==> config.mk <==
export PLATFORM = ihp-sg13g2
export DESIGN_NAME = flash_timer_arbiter
export DESIGN_NICKNAME = d
export VERILOG_FILES = /design/src/rtl/flash_timer_arbiter.sv
export SDC_FILE = /design/constraint.sdc
export NUM_CORES = 1
export LEC_CHECK = 0
export ABC_AREA = 1
export BUFFER_PORTS_ARGS = -buffer_cell sg13g2_buf_2
export CAP_MARGIN = 40
export CORE_ASPECT_RATIO = 0.9
export CORE_MARGIN = 30
export CORE_UTILIZATION = 63
export CTS_CLUSTER_DIAMETER = 80
export DETAILED_ROUTE_END_ITERATION = 6
export HOLD_SLACK_MARGIN = 0.05
export PLACE_DENSITY = 0.86
export SYNTH_ARGS = -nofsm -noshare
export SYNTH_HDL_FRONTEND = slang
export SYNTH_SLANG_ARGS = --single-unit
==> constraint.sdc <==
create_clock -name CLK_50MHZ -period 2.7 [get_ports CLK_50MHZ]
set_clock_uncertainty 0.05 [all_clocks]
set_input_delay 0.405 -clock CLK_50MHZ [delete_from_list [all_inputs] [get_ports CLK_50MHZ]]
set_output_delay 0.405 -clock CLK_50MHZ [all_outputs]
set_load 0.05 [all_outputs]
==> src/rtl/flash_timer_arbiter.sv <==
// Round-robin arbiter sharing one FlashTimer among N_REQ requesters, with a
// per-run watchdog that forces completion when the timer never answers.
module flash_timer_arbiter #(
    parameter int N_REQ       = 4,
    parameter int WDOG_CYCLES = 1000000,
    parameter int WDOG_W      = 20
) (
    input  logic             CLK_50MHZ,
    input  logic             RST,
    input  logic [N_REQ-1:0] req,
    output logic [N_REQ-1:0] grant,
    output logic [N_REQ-1:0] done,
    output logic             timeout,
    output logic             busy,
    output logic             tmr_start,
    input  logic             tmr_done
);

    localparam int                PTR_W     = (N_REQ > 1) ? $clog2(N_REQ) : 1;
    localparam logic [WDOG_W-1:0] WDOG_LAST = WDOG_W'(WDOG_CYCLES - 1);
    localparam logic [WDOG_W-1:0] WDOG_MAX  = '1;

    typedef enum logic [1:0] {
        IDLE    = 2'd0,
        LAUNCH  = 2'd1,
        WAIT    = 2'd2,
        RELEASE = 2'd3
    } state_t;

    state_t            state;
    logic [PTR_W-1:0]  ptr;
    logic [PTR_W-1:0]  owner;
    logic [WDOG_W-1:0] wdog;

    logic              any_req;
    logic [PTR_W-1:0]  next_owner;
    logic [PTR_W:0]    cand;
    logic [N_REQ-1:0]  one_hot;

    function automatic logic [WDOG_W-1:0] sat_inc(input logic [WDOG_W-1:0] v);
        return (v == WDOG_MAX) ? v : v + 1'b1;
    endfunction

    // Scan from the farthest candidate to the nearest so the closest requester
    // after ptr (wrapping) is the one left in next_owner.
    always_comb begin
        any_req    = 1'b0;
        next_owner = ptr;
        cand       = '0;
        for (int i = N_REQ; i >= 1; i--) begin
            cand = {1'b0, ptr} + (PTR_W+1)'(i);
            if (cand >= (PTR_W+1)'(N_REQ)) begin
                cand = cand - (PTR_W+1)'(N_REQ);
            end
            if (req[cand[PTR_W-1:0]]) begin
                any_req    = 1'b1;
                next_owner = cand[PTR_W-1:0];
            end
        end
    end

    always_comb begin
        one_hot             = '0;
        one_hot[next_owner] = 1'b1;
    end

    // wdog counts cycles since tmr_start rose: 0 during LAUNCH, then +1 per cycle.
    always_ff @(posedge CLK_50MHZ or negedge RST) begin
        if (!RST) begin
            state     <= IDLE;
            grant     <= '0;
            done      <= '0;
            timeout   <= 1'b0;
            busy      <= 1'b0;
            tmr_start <= 1'b0;
            wdog      <= '0;
            ptr       <= PTR_W'(N_REQ - 1);
            owner     <= '0;
        end else begin
            tmr_start <= 1'b0;
            done      <= '0;
            timeout   <= 1'b0;
            case (state)
                IDLE: begin
                    if (any_req) begin
                        state     <= LAUNCH;
                        owner     <= next_owner;
                        grant     <= one_hot;
                        busy      <= 1'b1;
                        tmr_start <= 1'b1;
                        wdog      <= '0;
                    end
                end
                LAUNCH: begin
                    state <= WAIT;
                    wdog  <= sat_inc(wdog);
                end
                WAIT: begin
                    if (tmr_done) begin
                        done  <= grant;
                        state <= RELEASE;
                    end else if (wdog == WDOG_LAST) begin
                        done    <= grant;
                        timeout <= 1'b1;
                        state   <= RELEASE;
                    end else begin
                        wdog <= sat_inc(wdog);
                    end
                end
                RELEASE: begin
                    grant <= '0;
                    ptr   <= owner;
                    busy  <= 1'b0;
                    state <= IDLE;
                end
                default: begin
                    state <= IDLE;
                    grant <= '0;
                    busy  <= 1'b0;
                end
            endcase
        end
    end

endmodule

==> ihp-sg13g2_excerpts/config.mk <==
# Some lines of ihp-sg13g2/config.mk
# The design's config.mk overrides what is set with ?=.
export DONT_USE_CELLS += \
sg13g2_lgcp_1 \
sg13g2_sighold \
sg13g2_slgcp_1 \
sg13g2_dfrbp_2
export IO_PLACER_V ?= Metal2
export IO_PLACER_H ?= Metal3
export MIN_ROUTING_LAYER    ?= Metal2
export MAX_ROUTING_LAYER    ?= Metal5
==> ihp-sg13g2_excerpts/tech.lef <==
# Some lines of ihp-sg13g2/lef/sg13g2_tech.lef
LAYER Metal1
  TYPE ROUTING ;
  DIRECTION HORIZONTAL ;
  PITCH 0.42 ;
  WIDTH 0.16 ;
END Metal1
LAYER Metal2
  TYPE ROUTING ;
  DIRECTION VERTICAL ;
  PITCH 0.48 ;
  WIDTH 0.20 ;
END Metal2
LAYER Metal3
  TYPE ROUTING ;
  DIRECTION HORIZONTAL ;
  PITCH 0.42 ;
  WIDTH 0.20 ;
END Metal3
LAYER Metal4
  TYPE ROUTING ;
  DIRECTION VERTICAL ;
  PITCH 0.48 ;
  WIDTH 0.20 ;
END Metal4
LAYER Metal5
  TYPE ROUTING ;
  DIRECTION HORIZONTAL ;
  PITCH 0.42 ;
  WIDTH 0.20 ;
END Metal5
# Some lines of ihp-sg13g2/lef/sg13g2_stdcell.lef
SITE CoreSite
  CLASS CORE ;
  SIZE 0.48 BY 3.78 ;
END CoreSite
==> ihp-sg13g2_excerpts/setRC.tcl <==
# Some lines of ihp-sg13g2/setRC.tcl
# Resistance in kohm and capacitance in pF, per um of wire. Final timing uses extracted values instead.
set_layer_rc -layer Metal2 -resistance 2.53519E-03 -capacitance 1.69121E-04
set_layer_rc -layer Metal3 -resistance 1.54329E-03 -capacitance 1.82832E-04
set_layer_rc -layer Metal4 -resistance 6.31424E-04 -capacitance 1.66454E-04
set_layer_rc -layer Metal5 -resistance 6.84051E-04 -capacitance 8.57431E-05
set_wire_rc -signal -resistance 2.07259E-03 -capacitance 1.73072E-04
set_wire_rc -clock -resistance 2.48603E-03 -capacitance 1.44812E-04
==> ihp-sg13g2_excerpts/cells.lib <==
/* Excerpt of the cell library that the flow read, with its values unchanged. It holds, for a
   selection of cell families, the type with the most instances after synthesis (run 1). It also
   covers part of the worst setup path after layout (run 1). Some of that path's arcs have their
   delay table, with only the index points near the path's slews and loads. Everything else is left
   out. */
/* ihp-sg13g2/lib/sg13g2_stdcell_typ_1p20V_25C.lib */
library (sg13g2_stdcell_typ_1p20V_25C) {
  delay_model : table_lookup;
  capacitive_load_unit (1,pf);
  leakage_power_unit : "1pW";
  time_unit : "1ns";
  voltage_unit : "1V";
  nom_temperature : 25;
  nom_voltage : 1.2;
  operating_conditions (sg13g2_stdcell_typ_1p20V_25C) {
    process : 1;
    temperature : 25;
    voltage : 1.2;
  }
  lu_table_template (TIMING_DELAY_7x7ds1) {
    variable_1 : input_net_transition;
    variable_2 : total_output_net_capacitance;
  }
  cell (sg13g2_a21oi_1) {
    area : 9.072;
    cell_leakage_power : 114.477;
    pin (Y) {
      direction : "output";
      function : "!((A1*A2)+B1)";
      max_capacitance : 0.3;
    }
    pin (A1) {
      direction : "input";
      capacitance : 0.00301392;
    }
    pin (A2) {
      direction : "input";
      capacitance : 0.00304949;
    }
    pin (B1) {
      direction : "input";
      capacitance : 0.00287829;
    }
  }
  cell (sg13g2_buf_1) {
    area : 7.2576;
    pin (X) {
      direction : "output";
      function : "A";
      max_capacitance : 0.3;
      timing () {
        related_pin : "A";
        timing_sense : positive_unate;
        timing_type : combinational;
        cell_rise (TIMING_DELAY_7x7ds1) {
          index_1 ("0.0186, 0.0966, 0.174");
          index_2 ("0.0234, 0.039, 0.0648");
          values ( \
            "0.115315, 0.158891, 0.230819", \
            "0.149228, 0.192875, 0.26469", \
            "0.170779, 0.214343, 0.286279" \
          );
        }
      }
    }
    pin (A) {
      direction : "input";
      capacitance : 0.00226339;
    }
  }
  cell (sg13g2_dfrbpq_1) {
    area : 48.9888;
    cell_leakage_power : 510.516;
    pin (Q) {
      direction : "output";
      function : "IQ";
      max_capacitance : 0.3;
      timing () {
        related_pin : "CLK";
        timing_sense : non_unate;
        timing_type : rising_edge;
        cell_rise (TIMING_DELAY_7x7ds1) {
          index_1 ("0.0186, 0.0966");
          index_2 ("0.001, 0.0234");
          values ( \
            "0.156312, 0.221556", \
            "0.193883, 0.259702" \
          );
        }
      }
    }
    pin (CLK) {
      direction : "input";
      capacitance : 0.00276968;
    }
    pin (D) {
      direction : "input";
      capacitance : 0.00141962;
    }
    pin (RESET_B) {
      direction : "input";
      capacitance : 0.00508666;
    }
    ff (IQ,IQN) {
      clear : "RESET_B'";
      clocked_on : "CLK";
      next_state : "D";
    }
  }
  cell (sg13g2_inv_1) {
    area : 5.4432;
    cell_leakage_power : 63.0032;
    pin (Y) {
      direction : "output";
      function : "!(A)";
      max_capacitance : 0.3;
    }
    pin (A) {
      direction : "input";
      capacitance : 0.00286745;
    }
  }
  cell (sg13g2_inv_2) {
    area : 7.2576;
    pin (Y) {
      direction : "output";
      function : "!(A)";
      max_capacitance : 0.6;
      timing () {
        related_pin : "A";
        timing_sense : negative_unate;
        timing_type : combinational;
        cell_fall (TIMING_DELAY_7x7ds1) {
          index_1 ("0.0186, 0.0966, 0.174");
          index_2 ("0.001, 0.0468");
          values ( \
            "0.0173028, 0.0716669", \
            "0.0342181, 0.117249", \
            "0.0429622, 0.15119" \
          );
        }
      }
    }
    pin (A) {
      direction : "input";
      capacitance : 0.00567488;
    }
  }
  cell (sg13g2_nand2_1) {
    area : 7.2576;
    cell_leakage_power : 81.2456;
    pin (Y) {
      direction : "output";
      function : "!(A*B)";
      max_capacitance : 0.3;
      timing () {
        related_pin : "A";
        timing_sense : negative_unate;
        timing_type : combinational;
        cell_rise (TIMING_DELAY_7x7ds1) {
          index_1 ("0.0186, 0.0966");
          index_2 ("0.001, 0.0234, 0.039");
          values ( \
            "0.022718, 0.0868603, 0.130096", \
            "0.0437056, 0.129513, 0.174291" \
          );
        }
      }
    }
    pin (A) {
      direction : "input";
      capacitance : 0.00288593;
    }
    pin (B) {
      direction : "input";
      capacitance : 0.00297812;
    }
  }
  cell (sg13g2_nor2_1) {
    area : 7.2576;
    cell_leakage_power : 82.9235;
    pin (Y) {
      direction : "output";
      function : "!(A+B)";
      max_capacitance : 0.3;
      timing () {
        related_pin : "A";
        timing_sense : negative_unate;
        timing_type : combinational;
        cell_rise (TIMING_DELAY_7x7ds1) {
          index_1 ("0.0186, 0.0966, 0.174");
          index_2 ("0.001, 0.0234");
          values ( \
            "0.0419479, 0.172917", \
            "0.0656106, 0.20404", \
            "0.078468, 0.231196" \
          );
        }
      }
    }
    pin (A) {
      direction : "input";
      capacitance : 0.00304068;
    }
    pin (B) {
      direction : "input";
      capacitance : 0.00291906;
    }
  }
  cell (sg13g2_nor2b_1) {
    area : 9.072;
    pin (Y) {
      direction : "output";
      function : "!(A+!B_N)";
      max_capacitance : 0.3;
      timing () {
        related_pin : "A";
        timing_sense : negative_unate;
        timing_type : combinational;
        cell_rise (TIMING_DELAY_7x7ds1) {
          index_1 ("0.0186, 0.0966, 0.174");
          index_2 ("0.001, 0.0234, 0.039");
          values ( \
            "0.035322, 0.168088, 0.258256", \
            "0.0582541, 0.20336, 0.293643", \
            "0.0706163, 0.236802, 0.328509" \
          );
        }
      }
    }
    pin (A) {
      direction : "input";
      capacitance : 0.00292348;
    }
    pin (B_N) {
      direction : "input";
      capacitance : 0.00226593;
    }
  }
  cell (sg13g2_xnor2_1) {
    area : 14.5152;
    pin (Y) {
      direction : "output";
      function : "!(A^B)";
      max_capacitance : 0.3;
      timing () {
        related_pin : "B";
        timing_sense : non_unate;
        timing_type : combinational;
        cell_rise (TIMING_DELAY_7x7ds1) {
          index_1 ("0.0966, 0.174, 0.3294");
          index_2 ("0.001, 0.0234");
          values ( \
            "0.0754391, 0.216223", \
            "0.0931871, 0.250497", \
            "0.117208, 0.310498" \
          );
        }
      }
    }
    pin (A) {
      direction : "input";
      capacitance : 0.00562179;
    }
    pin (B) {
      direction : "input";
      capacitance : 0.00508831;
    }
  }
}
; The excerpt's cells in the synthesized netlist (run 1)
[synth_cell_usage]
columns = cell, count, area_um2
row1 = nand2_1, 61, 442.7
row2 = dfrbpq_1, 37, 1812.6
row3 = nor2_1, 29, 210.5
row4 = inv_1, 24, 130.6
row5 = nor2b_1, 21, 190.5
row6 = a21oi_1, 18, 163.3
row7 = xnor2_1, 6, 87.1
row8 = inv_2, 3, 21.8
row9 = buf_1, 1, 7.3
row10 = other types (17), 52, 537.0
row11 = total, 252, 3603.4

; Slew, load and delay along the final worst setup path (run 1)
; With extracted wires. A load is pins plus wire; the timer also models wire resistance, so a delay can differ from the table's value at that load.
[layout_launch]
path_kind = register to register
launch_clock_arrival_ns = 0.2190
[layout_path_arcs]
columns = cell, pins, edges, input_wire_delay_ns, input_transition_ns, output_load_pF, cell_delay_ns
row1 = dfrbpq_1, CLK -> Q, rise -> rise, 0.0000, 0.0387, 0.0069, 0.1831
row2 = buf_1, A -> X, rise -> rise, 0.0000, 0.0382, 0.0410, 0.1728
row3 = xnor2_1, B -> Y, rise -> rise, 0.0000, 0.1719, 0.0135, 0.1802
row4 = inv_2, A -> Y, rise -> fall, 0.0001, 0.1539, 0.0117, 0.0644
row5 = nand2_1, A -> Y, fall -> rise, 0.0001, 0.0447, 0.0048, 0.0419
row6 = nand2_1, A -> Y, rise -> fall, 0.0000, 0.0389, 0.0098, 0.0747
row7 = nor2b_1, A -> Y, fall -> rise, 0.0001, 0.0678, 0.0036, 0.0660
row8 = nand3_1, A -> Y, rise -> fall, 0.0000, 0.0564, 0.0108, 0.1180
row9 = inv_2, A -> Y, fall -> rise, 0.0001, 0.1122, 0.0334, 0.1042
row10 = nor2_2, A -> Y, rise -> fall, 0.0005, 0.0917, 0.0294, 0.0975
row11 = nand2_2, A -> Y, fall -> rise, 0.0003, 0.0674, 0.0197, 0.0652
row12 = inv_2, A -> Y, rise -> fall, 0.0002, 0.0632, 0.0251, 0.0640
row13 = buf_1, A -> X, fall -> fall, 0.0001, 0.0520, 0.0291, 0.1351
row14 = nand2_1, A -> Y, fall -> rise, 0.0002, 0.0960, 0.0099, 0.0775
row15 = nand2_1, A -> Y, rise -> fall, 0.0001, 0.0616, 0.0063, 0.0674
row16 = nor2_1, A -> Y, fall -> rise, 0.0001, 0.0549, 0.0048, 0.0755
[layout_path_end]
arrival_time_ns = 1.8085
required_ns = 2.7466
setup_slack_ns = 0.9380

==> results of run 1 <==
## per-stage QoR
step	power (mW)	cell area, um^2
floorplan	1.50	3600
global placement	1.64	3780
detailed placement	1.66	3780
CTS	1.91	3930
global route	2.02	3930
finish	1.90	3930
## worst paths after layout
path	slack, ns	start	end	cells after the start
max	0.94	ptr[0]	wdog[6]	15
min	0.24	owner[1]	ptr[1]	1
max reg2reg	0.94	ptr[0]	wdog[6]	15
min reg2reg	0.24	owner[1]	ptr[1]	1
max in group asynchronous	1.74	RST	ptr[0]	3
min in group asynchronous	0.34	RST	wdog[4]	1
## cell families after synthesis
kind of cell / share of synthesized area [%]
AO/OA/AOI/OAI: 9.21
XOR/XNOR: 2.42
buffers and inverters: 6.29
flip-flops: 50.3
AND/OR/NAND/NOR: 31.8
## worst max-delay path, stage by stage (launching register included)
cell      delay, ns
dfrbpq_1       0.18
buf_1          0.17
xnor2_1        0.18
inv_2          0.06
nand2_1        0.04
nand2_1        0.07
nor2b_1        0.07
nand3_1        0.12
inv_2          0.10
nor2_2         0.10
nand2_2        0.07
inv_2          0.06
buf_1          0.14
nand2_1        0.08
nand2_1        0.07
nor2_1         0.08
## final cells by class
| class | count | share of cell area, % |
|---|---|---|
| timing repair buffer | 29 | 6.14 |
| inverter | 28 | 4.16 |
| multi-input combinational | 182 | 39.8 |
| clock buffer | 9 | 3.33 |
| clock inverter | 3 | 0.416 |
| sequential | 37 | 46.1 |
## metal layers
layer	GRT usage, %	wire [um]	vias to the layer above	share of wire, %
Metal1	-	-	899	-
Metal2	11.2	3090	714	54
Metal3	7.22	2500	30	44
Metal4	0	86	0	1.5
Metal5	0	0	-	0
## power groups by stage
stage / Clock [mW] / Sequential, mW / Combinational (mW)
2_1_floorplan: 0 / 0.996 / 0.499
3_3_place_gp: 0 / 0.950 / 0.694
3_5_place_dp: 0 / 0.951 / 0.709
4_1_cts: 0.251 / 0.942 / 0.713
5_1_grt: 0.270 / 0.951 / 0.796
6_report: 0.246 / 0.942 / 0.712
## placed cells by master, fill, tap and decap left out, types with 2 or more instances in the layout
cell / count
inv_1: 27
nand4_1: 6
nor2b_1: 21
a21oi_1: 18
nand2b_1: 3
nand3_1: 9
buf_2: 17
inv_2: 3
nand2_1: 61
nor2_1: 29
nor2_2: 3
dfrbpq_1: 37
xnor2_1: 6
o21ai_1: 16
buf_4: 9
nor3_1: 2
nand2_2: 2
buf_1: 12
## sequential cells by signal (all words and copies together), names as in the netlist
| signal | count |
|---|---|
| grant | 4 |
| wdog | 20 |
| tmr_start | 1 |
| done | 4 |
| owner | 2 |
| timeout | 1 |
| busy | 1 |
| ptr | 2 |
| state | 2 |
==> impl_metrics.tcl, run 1 <==
set metrics [dict create \
    drv_slew 0 \
    worstPathArrival_ns 1.81 \
    antenna_found_initial 0 \
    ys_dominant_reg_cell "dfrbpq_1" \
    finalHoldViolCount 0 \
    start_util_pct 66.9 \
    seq_area_frac_synth_pct 50.3 \
    instances_no_fill 288 \
    swShare_pct 34.3 \
    synth.area.top_cells "dfrbpq_1 (50%), nand2_1 (12%), nor2_1 (5.8%)" \
    setup-violations-final 0 \
    final_util_pct 72.9 \
    syn_nets 259 \
    routed_via_density 5.70 \
    routedWlPerCell_um 19.7 \
    cts_setup_buffers 0 \
    nWellTaps 0 \
    finalWorstSetupSlack_ns 0.938 \
    io_pins 18 \
    ctsHoldBuffers 0 \
    hold_path_class "reg2reg" \
    max-vdd-ir-drop_uv 4630 \
    grt_usage_pct 4.50 \
    root_buffer "buf_4" \
    pre_cts_slack_ns 0.918 \
    clk_pin_slew_ns 0.04 \
    die_w_um 140 \
    power_frac_comb_pct 37.5 \
    synth_top_cells_by_count "nand2_1 (61), dfrbpq_1 (37), nor2_1 (29), inv_1 (24), nor2b_1 (21)" \
    insertion_delay_ns 0.22 \
    drc_errors 0 \
    ys_seq_elements 37 \
    p_leak_nw 110 \
    p_seq_share_pct 49.6 \
    switchingPower_mw 0.652 \
    multi_input_area_um2 1560 \
    drv_fanout 0 \
    slew_headroom_pct 91.4 \
    regArea_um2 1810 \
    cts_buffer_depth 2 \
    ctsHtreeMaxLevel 3 \
    synth_top_cell_by_area "dfrbpq_1" \
    core_um2 5390 \
    fillers 250 \
    outcome "complete, no violations" \
    p_int_mw 1.25 \
    die-area_um2 18400 \
    yosysTopAreaCellShare_pct 50.3 \
    grt_pass1_wl_um 9680 \
    synth_cell_types 26 \
    cts.sinks 37 \
    required_ns 2.75 \
    vias 1643 \
    cts_tree "done" \
    final_nets 294 \
    dpl.hpwl_um 4490 \
    ant_nets 0 \
    final.period_utilization_pct 65.3 \
    max_freq_mhz 568 \
    gp_congestion 0.495 \
    netlist_area_um2 3600 \
    grt_max_degree 9 \
    wl_um 5680 \
    cp-end-kind "flop" \
    worstSetupPathType "reg2reg" \
    drive_gt1_share_pct 12.8 \
    cap_violations 0 \
    start_kind "flop" \
    syn_area_per_cell_um2 14.3 \
    first_iter_violations 62 \
    yosysMostFrequentCell "nand2_1" \
    drtPass1Iterations 4 \
    n_antenna_cell 0 \
    yosys_warnings 1 \
    ctsResizeCount 0 \
    syn_inst 252 \
    grt_overflow 0 \
    worstMarginPinSlew_ns 0.216 \
    die_h_um 132 \
    fin_crit_ns 1.76 \
    dpl.cell_count 276 \
    grt_pass1_vias 1668 \
    tns_ns 0 \
    rsz0062_at_grt "no" \
    timing.hold.ws_ns 0.239 \
    cts_made_buffers 9 \
    area_growth_pct 9.01 \
    power_density_nw_per_um2 484 \
    io_buffers 17 \
    path_max_fanout 8 \
    power_frac_clock_pct 13.0 \
    num_rows 18 \
]
(Power assumes the default switching activity.)
==> inputs of run 2 (changes only) <==
CORE_UTILIZATION = 53   (was 63)
PLACE_DENSITY = 0.77   (was 0.86)
clock period = 1.4 ns   (was 2.7 ns; I/O delays follow)
==> impl_metrics.tcl, run 2 (same netlist as run 1, synthesis figures left out) <==
set metrics [dict create \
    timing.hold.ws_ns 0.0729 \
    grt_pass1_wl_um 9990 \
    p_leak_nw 162 \
    path_max_fanout 7 \
    grt_pass1_vias 1737 \
    cts_made_buffers 9 \
    dpl.hpwl_um 4640 \
    finalHoldViolCount 0 \
    drv_slew 0 \
    gp_congestion 0.489 \
    clk_pin_slew_ns 0.04 \
    routedWlPerCell_um 19.1 \
    cts.sinks 37 \
    reg2reg_slack_ns -0.08 \
    cp-end-kind "flop" \
    cts_buffer_depth 2 \
    io_buffers 17 \
    timing.critical_path.mode_cell "nor2_2" \
    core_um2 6530 \
    slowest_delay_ns 0.25 \
    grt_usage_pct 4.29 \
    worstSetupPathType "reg2reg" \
    topRoutingLayerUsed "Metal5" \
    drv_fanout 0 \
    antenna_found_initial 0 \
    hold_path_class "in2reg" \
    worstPathArrival_ns 1.54 \
    wl_metal4_um 283 \
    min_from "tmr_done" \
    min_to "timeout" \
    required_ns 1.46 \
    slowest_stage "dfrbpq_2" \
    vias 1767 \
    largest_reg_flops 20 \
    tns_ns -0.439 \
    rsz0062_at_grt "yes" \
    drive_gt1_share_pct 21.3 \
    slew_headroom_pct 92.2 \
    worstMarginPinSlew_ns 0.196 \
    routed_via_density 5.45 \
    start_util_pct 55.2 \
    cap_violations 0 \
    n_antenna_cell 0 \
    ff2ff_path_depth 13 \
    area_growth_pct 19.9 \
    max_freq_mhz 675 \
    cts_tree "done" \
    grt_max_degree 9 \
    hold_depth 2 \
    wl_um 6200 \
    die_w_um 147 \
    drc_errors 0 \
    top_regs "wdog x20, done x4, grant x4" \
    io_pins 18 \
    ctsHoldBuffers 0 \
    first_iter_violations 64 \
    fin_crit_ns 1.48 \
    outcome "finished, violations left" \
    ctsHtreeMaxLevel 3 \
    top_register "wdog" \
    stdcell_area_um2 4320 \
    max-vdd-ir-drop_uv 10400 \
    final.period_utilization_pct 106 \
    violations "negative setup slack" \
    crit-reg2reg-capture "state[0]" \
    grt_overflow 0 \
    worst-path-buf-inv 5 \
    dr_wl_metal3_um 2640 \
    crit_family "simple AND/OR/NAND/NOR gates" \
    power_density_nw_per_um2 934 \
    ant_nets 0 \
    final_common_cell "nand2_1" \
    insertion_delay_ns 0.23 \
    setup-violations-final 11 \
    mostFrequentLayoutCells "nand2_1 (52), buf_1 (37), dfrbpq_1 (32)" \
    reg2reg_from "ptr[0]" \
    finalWorstSetupSlack_ns -0.0822 \
    dpl_cell_area_um2 3990 \
    metal2_length_um 3270 \
    power_mw 4.04 \
    cp_cell_sequence "nor2_1 -> nor2_2 -> nor2b_1 -> nor2_2 -> nand3_1 -> inv_2 -> nor2_2 -> buf_2 -> nand3_1 -> buf_1 -> buf_2 -> buf_1 -> nand2_1" \
    pre_cts_slack_ns -0.0533 \
    nWellTaps 0 \
    drtPass1Iterations 4 \
    die-area_um2 20300 \
    root_buffer "buf_4" \
    final_nets 330 \
    start_kind "flop" \
    die_h_um 138 \
    num_rows 20 \
]
==> run 2: cell count changes in the layout (fill, tap and decap cells not counted), moves of 2 or more <==
cell,change
buf_1,+25
nand2_2,+9
buf_8,+2
dfrbpq_1,-5
nor2b_1,-4
dfrbpq_2,+5
nor2_1,-2
nor2b_2,+4
buf_2,+7
nand2_1,-9
buf_4,+2
nor2_2,+2
==> run 2: layout make-up <==
cell class | instances | area (um^2)
Clock buffer | 9 | 131
Inverter | 28 | 167
Timing Repair Buffer | 65 | 562
Multi-Input combinational cell | 182 | 1620
Sequential cell | 37 | 1820
Fill cell | 326 | 2210
Clock inverter | 3 | 16.3
==> run 2: power breakdown <==
| group | total, mW | internal, mW | switching (mW) |
|---|---|---|---|
| Clock | 0.479 | 0.241 | 0.237 |
| Combinational | 1.71 | 0.694 | 1.02 |
| Sequential | 1.84 | 1.74 | 0.105 |
==> run 2: worst max path at each step <==
stage          cells after the start  startpoint        to
6_report                          13      ptr[0]  state[0]
5_1_grt                           13      ptr[0]  state[0]
4_1_cts                           14     wdog[0]  wdog[18]
3_5_place_dp                      13      ptr[0]  wdog[18]
3_3_place_gp                      12      ptr[0]   wdog[4]
2_1_floorplan                     14     wdog[0]   wdog[3]
==> run 2: through the flow <==
step	utilization, %	std cells
global route	66.2	324
CTS	63.6	315
global placement	61.1	301
finish	66.2	324
detailed placement	61.1	301
floorplan	-	252
==> run 2: timing repair <==
action                                 4_1_cts  5_1_grt
setup buffers                                2        9
pin swaps                                    2        9
resized for setup                            2       27
endpoints found under the hold margin        0        0
setup endpoints to repair                   17       27
==> run 2: metal layers <==
| layer | vias up | global-route usage, % |
|---|---|---|
| Metal1 | 971 | - |
| Metal2 | 743 | 10.8 |
| Metal3 | 51 | 6.75 |
| Metal4 | 2 | 0.0439 |
| Metal5 | - | 0 |
